## src/rtl/aes_round_mix.sv

```systemverilog
// Back half of an AES round: (Inv)ShiftRows, then (Inv)MixColumns and AddRoundKey.
// Two-stage valid/ready pipeline with full back-pressure. Mode and last travel with each beat.
module aes_round_mix #(
  parameter int TAG_W = 4
) (
  input  logic             clk,
  input  logic             rst_n,
  input  logic             in_valid,
  output logic             in_ready,
  input  logic             mode,
  input  logic             last,
  input  logic [127:0]     state_in,
  input  logic [127:0]     round_key,
  input  logic [TAG_W-1:0] tag_in,
  output logic             out_valid,
  input  logic             out_ready,
  output logic [127:0]     state_out,
  output logic [TAG_W-1:0] tag_out
);

  function automatic logic [7:0] xtime(input logic [7:0] b);
    return {b[6:0], 1'b0} ^ (b[7] ? 8'h1b : 8'h00);
  endfunction

  // Byte k = row + 4*col sits at [127-8k -: 8]; inverse rotates each row the other way.
  function automatic logic [127:0] shiftRows(input logic [127:0] s, input logic inv);
    logic [127:0] res;
    int src;
    res = '0;
    for (int c = 0; c < 4; c++) begin
      for (int r = 0; r < 4; r++) begin
        src = inv ? ((c - r + 4) % 4) : ((c + r) % 4);
        res[127-8*(r+4*c) -: 8] = s[127-8*(r+4*src) -: 8];
      end
    end
    return res;
  endfunction

  function automatic logic [31:0] mixCol(input logic [31:0] col, input logic inv);
    logic [7:0] a [4];
    logic [7:0] m2 [4];
    logic [7:0] m3 [4];
    logic [7:0] m4 [4];
    logic [7:0] m8 [4];
    logic [7:0] m9 [4];
    logic [7:0] m11 [4];
    logic [7:0] m13 [4];
    logic [7:0] m14 [4];
    logic [31:0] res;
    res = '0;
    for (int i = 0; i < 4; i++) begin
      a[i]   = col[31-8*i -: 8];
      m2[i]  = xtime(a[i]);
      m4[i]  = xtime(m2[i]);
      m8[i]  = xtime(m4[i]);
      m3[i]  = m2[i] ^ a[i];
      m9[i]  = m8[i] ^ a[i];
      m11[i] = m8[i] ^ m2[i] ^ a[i];
      m13[i] = m8[i] ^ m4[i] ^ a[i];
      m14[i] = m8[i] ^ m4[i] ^ m2[i];
    end
    for (int i = 0; i < 4; i++) begin
      if (inv) begin
        res[31-8*i -: 8] = m14[i] ^ m11[(i+1)%4] ^ m13[(i+2)%4] ^ m9[(i+3)%4];
      end else begin
        res[31-8*i -: 8] = m2[i] ^ m3[(i+1)%4] ^ a[(i+2)%4] ^ a[(i+3)%4];
      end
    end
    return res;
  endfunction

  function automatic logic [127:0] mixColumns(input logic [127:0] s, input logic inv);
    logic [127:0] res;
    res = '0;
    for (int c = 0; c < 4; c++) begin
      res[127-32*c -: 32] = mixCol(s[127-32*c -: 32], inv);
    end
    return res;
  endfunction

  logic             aValid_q, aValid_d;
  logic [127:0]     aState_q, aState_d;
  logic [127:0]     aKey_q, aKey_d;
  logic             aMode_q, aMode_d;
  logic             aLast_q, aLast_d;
  logic [TAG_W-1:0] aTag_q, aTag_d;
  logic             bValid_q, bValid_d;
  logic [127:0]     bState_q, bState_d;
  logic [TAG_W-1:0] bTag_q, bTag_d;

  logic         bLoad;
  logic         aLoad;
  logic [127:0] keyed;
  logic [127:0] roundResult;

  assign bLoad    = !bValid_q || out_ready;
  assign aLoad    = !aValid_q || bLoad;
  assign in_ready = aLoad;

  // Decrypt adds the key before InvMixColumns; encrypt adds it after MixColumns.
  always_comb begin
    keyed = aState_q ^ aKey_q;
    roundResult = keyed;
    if (!aLast_q) begin
      if (aMode_q) begin
        roundResult = mixColumns(keyed, 1'b1);
      end else begin
        roundResult = mixColumns(aState_q, 1'b0) ^ aKey_q;
      end
    end
  end

  always_comb begin
    aValid_d = aValid_q;
    aState_d = aState_q;
    aKey_d   = aKey_q;
    aMode_d  = aMode_q;
    aLast_d  = aLast_q;
    aTag_d   = aTag_q;
    bValid_d = bValid_q;
    bState_d = bState_q;
    bTag_d   = bTag_q;
    if (bLoad) begin
      bValid_d = aValid_q;
      if (aValid_q) begin
        bState_d = roundResult;
        bTag_d   = aTag_q;
      end
    end
    if (aLoad) begin
      aValid_d = in_valid;
      if (in_valid) begin
        aState_d = shiftRows(state_in, mode);
        aKey_d   = round_key;
        aMode_d  = mode;
        aLast_d  = last;
        aTag_d   = tag_in;
      end
    end
  end

  always_ff @(posedge clk or negedge rst_n) begin
    if (!rst_n) begin
      aValid_q <= 1'b0;
      aState_q <= '0;
      aKey_q   <= '0;
      aMode_q  <= 1'b0;
      aLast_q  <= 1'b0;
      aTag_q   <= '0;
      bValid_q <= 1'b0;
      bState_q <= '0;
      bTag_q   <= '0;
    end else begin
      aValid_q <= aValid_d;
      aState_q <= aState_d;
      aKey_q   <= aKey_d;
      aMode_q  <= aMode_d;
      aLast_q  <= aLast_d;
      aTag_q   <= aTag_d;
      bValid_q <= bValid_d;
      bState_q <= bState_d;
      bTag_q   <= bTag_d;
    end
  end

  assign out_valid = bValid_q;
  assign state_out = bState_q;
  assign tag_out   = bTag_q;

endmodule

```

## config.mk

```make
export PLATFORM = asap7
export DESIGN_NAME = aes_round_mix
export DESIGN_NICKNAME = d
export VERILOG_FILES = /design/src/rtl/aes_round_mix.sv
export SDC_FILE = /design/constraint.sdc
export NUM_CORES = 2
export LEC_CHECK = 0
export BUFFER_PORTS_ARGS = -buffer_cell BUFx2_ASAP7_75t_R
export CORE_MARGIN = 1
export CORE_UTILIZATION = 50
export CORNER = WC
export CTS_CLUSTER_DIAMETER = 30
export DETAILED_ROUTE_END_ITERATION = 10
export PLACE_DENSITY = 0.71
export SLEW_MARGIN = 10
export SYNTH_ARGS = -nofsm -noshare
export SYNTH_HDL_FRONTEND = slang
export SYNTH_SLANG_ARGS = --single-unit
export TNS_END_PERCENT = 30
```

## constraint.sdc

```tcl
# times in ps, capacitances in fF
create_clock -name clk -period 860 [get_ports clk]
set_input_delay 43 -clock clk [delete_from_list [all_inputs] [get_ports clk]]
set_output_delay 43 -clock clk [all_outputs]
set_load 10 [all_outputs]
```

=== Word-level counts from Yosys, hierarchy flattened ===
Cells that the tools add are included.

* Output and inout bits: 134
* Register bits: 396

* Shift operators: 8
* Bitwise gates (word level): 274
* Muxes and demuxes: 70
* Reductions and logical operators: 6
* Add/subtract/negate cells: 16

{| class="wikitable"
|+ Operators by type and width
! cell !! count
|-
| bitwise XOR 8 bit || 208
|-
| variable part select 135 x 9 -> 8 bit || 6
|-
| bitwise XOR 8 x 5 -> 8 bit || 64
|-
| 2-to-1 mux 5 bit || 64
|-
| variable part select 135 x 32 -> 8 bit || 2
|-
| 2-to-1 mux 128 bit || 2
|-
| bitwise XOR 128 bit || 2
|-
| subtractor 8 x 32 -> 32 bit, first input constant || 2
|-
| subtractor 7 x 8 -> 9 bit, first input constant || 6
|-
| adder 3 x 29 -> 29 bit, first input constant || 1
|-
| adder 1 x 4 -> 5 bit, first input constant || 4
|-
| adder 2 x 4 -> 5 bit, first input constant || 3
|-
| 2-to-1 mux 2 bit || 4
|-
| AND reduction 2 bit || 2
|-
| zero test 1 bit || 2
|-
| logical OR 1 bit || 2
|}

=== Logic depth before layout (Yosys ltp) ===
* Depth after elaboration: 14
* Mapped depth: 10

=== Worst setup path after synthesis ===
OpenSTA, ideal clock, no wires.

* Path type: flip-flop to flip-flop
* From: register aState_q[95]
* To: register bState_q[69] (netlist: state_out[69])
* Buffers on the path: 1
* Data arrival time: 569.2 ps
* Path slack: 257.4 ps
* Stages on the path, launching flop included: 11
* Path through: DFFASRHQNx1 > BUFx6f > XNOR2x1 > XNOR2x2 > XOR2x2 > XNOR2x2 > XOR2x2 > XNOR2x2 > AO21x1 > OA211x2 > INVx2

* Longest elaborated chain between the ends: 12

{| class="wikitable"
|+ Ends and longest elaborated chain
! element !! line !! text
|-
| start, declared || 82 || <nowiki>logic [127:0] aState_q, aState_d;</nowiki>
|-
| start signal, assigned || 155 || <nowiki>aState_q <= aState_d;</nowiki>
|-
| bitwise XOR 128 bit || 102 || <nowiki>keyed = aState_q ^ aKey_q;</nowiki>
|-
| 2-to-1 mux 5 bit || 22 || <nowiki>return {b[6:0], 1'b0} ^ (b[7] ? 8'h1b : 8'h00);</nowiki>
|-
| bitwise XOR 8 x 5 -> 8 bit (3 in a row) || 22 ||
|-
| bitwise XOR 8 bit (2 in a row) || 58 || <nowiki>m11[i] = m8[i] ^ m2[i] ^ a[i];</nowiki>
|-
| bitwise XOR 8 bit (3 in a row) || 64 || <nowiki>res[31-8*i -: 8] = m14[i] ^ m11[(i+1)%4] ^ m13[(i+2)%4] ^ m9[(i+3)%4];</nowiki>
|-
| 2-to-1 mux 128 bit || 105 || <nowiki>if (aMode_q) begin</nowiki>
|-
| 2-to-1 mux 128 bit || 104 || <nowiki>if (!aLast_q) begin</nowiki>
|-
| end signal, assigned || 161 || <nowiki>bState_q <= bState_d;</nowiki>
|-
| end, declared || 88 || <nowiki>logic [127:0] bState_q, bState_d;</nowiki>
|}

No other way between the ends.
A chain may end at the register's enable or synchronous reset.

=== Final worst setup path ===
* From: register aState_q[95]
* To: register bState_q[82] (netlist: state_out[82])

* Longest elaborated chain between the ends: 9

{| class="wikitable"
|+ Ends and longest elaborated chain
! element !! line !! text
|-
| bitwise XOR 128 bit || 102 ||
|-
| 2-to-1 mux 5 bit || 22 ||
|-
| bitwise XOR 8 x 5 -> 8 bit (3 in a row) || 22 ||
|-
| bitwise XOR 8 bit || 57 || <nowiki>m9[i] = m8[i] ^ a[i];</nowiki>
|-
| bitwise XOR 8 bit || 64 ||
|-
| 2-to-1 mux 128 bit || 105 ||
|-
| 2-to-1 mux 128 bit || 104 ||
|}

No other way between the ends.

==> results.py <==
metrics = {
    "clocking": {
        "htree_levels": 1,
        "tritoncts": "done",
        "cts_num_sinks": 396,
        "cts_buffers": 26,
        "ctsRootBufferMaster": "BUFx8",
        "cts_setup_buffers": 0,
        "holdBufCountCts": 898,
        "insertion_delay_ps": 147,
        "path_clk_slew_ps": 26,
        "cts.path.max_buffers": 3,
    },
    "worst_setup_path": {
        "slowest_delay_ps": 149,
        "start_kind": "flop",
        "r2r_cells": 9,
        "required_ps": 970,
        "crit_arrival_ps": 797,
        "crit_fanout": 8,
        "critical_path_class": "flop to flop",
        "crit_path_end_kind": "flop",
        "worstPathCellList": "XNOR2x1 -> XNOR2x2 -> XOR2x2 -> XNOR2x1 -> XOR2x2 -> XNOR2x1 -> XNOR2x1 -> OA21x2 -> OA22x2",
        "crit_slowest_cell": "DFFASRHQNx1",
        "critPathMostFrequentCell": "XNOR2x1",
    },
    "die": {
        "dieHeight_um": 34.8,
        "die_area_mm2": 0.00121,
        "core_area_mm2": 0.00107,
        "ioPinCount": 400,
        "die_w_um": 34.8,
        "rows": 121,
        "start_util": 0.504,
    },
    "power": {
        "p_seq_frac": 0.115,
        "clkPwrFrac": 0.064,
        "vdd_drop_max_mv": 6.79,
        "p_leak_nw": 6400,
        "swShare": 0.379,
        "finalPower_mw": 5.72,
        "internal-power_mw": 3.55,
        "power_density_mw_per_mm2": 8570,
        "switchingPower_mw": 2.16,
        "p_comb_frac": 0.821,
    },
    "route": {
        "final_antenna_net_count": 0,
        "wl_per_cell_um": 2.65,
        "viasPerCell": 7.11,
        "m3_length_mm": 7.43,
        "firstDrtPassIters": 7,
        "drc": 0,
        "totalWireLength_mm": 14.5,
        "drt-initial-drc-count": 797,
        "vias": 38822,
        "m2_length_mm": 5.23,
        "wl_m4_mm": 1.40,
    },
    "global_routing": {
        "grt_pass1_vias": 34544,
        "grtUsagem3": 0.296,
        "grt.total_usage": 0.137,
        "grt_overflow": 0,
        "grt_pass1_wl_mm": 20.8,
        "grt_max_degree": 82,
        "busiest_layer": "M2",
        "grt_use_m2": 0.319,
        "grt_util_m4": 0.0281,
    },
    "sta": {
        "holdWs_ps": 6.50,
        "tns_ps": 0,
        "finalCritPeriodShare": 0.798,
        "period_minus_slack_ps": 686,
        "worst_clock_skew_ps": 17.9,
        "hold_violations": 0,
        "slew_viol_final": 0,
        "setup_slack_ps": 174,
        "setup_viol": 0,
        "rsz0062_at_grt": "no",
        "slew_headroom": 0.224,
        "fmax_mhz": 1460,
        "tightest_slew_ps": 248,
    },
    "cells_and_area": {
        "final_cells": 5459,
        "nets": 5402,
        "diodes": 0,
        "fillers": 4854,
        "drive_above_1_share": 0.623,
        "fin_area_um2": 667,
        "synthToLayoutAreaGrowth_pct": 23.7,
        "post-route-util": 0.623,
    },
    "flow_run": {
        "drv_cap": 0,
    },
    "hold_path": {
        "hold_class": "input pin to flop",
        "hold_depth": 5,
    },
    "placed_design": {
        "numPortBuffers": 399,
        "dpl.hpwl_mm": 10.5,
        "post-place-ws_ps": 188,
        "placed_cells": 4436,
        "placed_area_um2": 584,
        "place_congestion": 0.617,
    },
    "synth": {
        "synth_area_per_cell_um2": 0.155,
        "synthCells": 3489,
        "asyncSetResetFlopFracSynth": 1.00,
        "ys_warn_count": 1,
        "ys_types": 35,
        "ys_seq_elements": 396,
        "seq_area_frac_synth": 0.278,
        "syn_area_um2": 539,
        "ys.flop_type": "DFFASRHQNx1",
    },
    "status": {
        "outcome": "finished clean",
    },
}
-- path summary, 6_finish.rpt --
check,from,end,slack (ps)
max in group asynchronous,rst_n,state_out[8],727
max reg2reg,aState_q[95],state_out[82],174
max,aState_q[95],state_out[82],174
min reg2reg,state_out[35],state_out[35],81
min,state_in[73],aState_q[9],6
min in group asynchronous,rst_n,aKey_q[92],24
-- registers in the layout, indices dropped and copies added, names as in the netlist --
register and cells:
aKey_q 128, aState_q 128, state_out 128, aTag_q 4
tag_out 4, aLast_q 1, aMode_q 1, aValid_q 1
out_valid 1
-- per-layer routing --
metal | share of wire | vias up
M4 | 0.097 | 303
M1 | - | 13882
M5 | 0.026 | 2
M2 | 0.36 | 22089
M6 | 0 | 0
M3 | 0.51 | 2546
M7 | 0 | -
-- layout by cell type, fill, tap and decap left out, types with 2 or more instances in the layout --
| cell type | count |
|---|---|
| BUFx8 | 7 |
| INVx5 | 5 |
| XNOR2x1 | 90 |
| OAI22x1 | 4 |
| XNOR2x2 | 1201 |
| AOI211x1 | 8 |
| AO21x1 | 310 |
| NAND2x1 | 156 |
| AO22x1 | 2 |
| DFFASRHQNx1 | 396 |
| AND3x1 | 9 |
| XOR2x2 | 261 |
| INVx4 | 5 |
| INVx1 | 167 |
| AOI22x1 | 6 |
| AO221x1 | 11 |
| NOR2x1 | 231 |
| OR3x1 | 28 |
| OR2x2 | 2 |
| BUFx16f | 24 |
| AOI21x1 | 78 |
| BUFx10 | 4 |
| TIEHIx1 | 396 |
| BUFx2 | 1383 |
| BUFx3 | 13 |
| AND2x2 | 15 |
| OA211x2 | 116 |
| AO32x1 | 5 |
| OAI21x1 | 44 |
| BUFx5 | 11 |
| BUFx6f | 5 |
| OA22x2 | 40 |
| OA21x2 | 108 |
| AO22x2 | 2 |
| CKINVDCx5p33 | 4 |
-- layout make-up --
cell class	instances	area, µm²	share of cell area
multi-input cells	2731	367	0.550
clock buffers	33	9.39	0.0141
clock inverters	15	2.86	0.00428
well taps	303	8.84	0.0132
flip-flops and latches	396	150	0.225
inverters	171	7.63	0.0114
repair buffers	1414	104	0.156
tie cells	396	17.3	0.0260
-- power groups by stage --
stage | registers (mW) | logic (mW) | clock network, mW
final | 0.657 | 4.70 | 0.364
after floorplan | 0.628 | 4.16 | 0
after detailed placement | 0.664 | 4.58 | 0
after global placement | 0.663 | 4.57 | 0
after global routing | 0.664 | 4.83 | 0.381
after CTS | 0.656 | 4.67 | 0.367
-- cell families (layout without fill, tap and decap cells) --
family,count (synthesis),count (layout),share of synthesized area
xor gates and xnor gates,1553,1553,0.464
and+or+nand+nor,441,441,0.0715
other,1,396,0.0000811
buffers and inverters,361,1633,0.0417
DFF,396,396,0.278
AOI/OAI and AO/OA,737,737,0.144
-- critical path: cells and delay by family, from the launching register on --
| kind | cells | cell delay, ps |
|---|---|---|
| flops | 1 | 149 |
| xor+xnor | 7 | 426 |
| compound gates | 2 | 66 |
-- synthesized netlist by cell type, drive strengths merged (5+ instances only) --
cell,number,area share
INV,171,0.014
BUF,190,0.028
DFFASRHQN,396,0.28
XOR2,262,0.078
AND3,9,0.0015
OA21,108,0.020
OA211,116,0.025
AOI211,8,0.0026
AOI21,78,0.017
NOR2,231,0.037
AO21,311,0.050
OAI21,44,0.0095
AOI22,6,0.0016
AND2,15,0.0024
OA22,40,0.011
NAND2,156,0.025
AO221,12,0.0033
AO32,5,0.0011
XNOR2,1291,0.39
OR3,28,0.0045
Power figures use the tool's default switching activity.
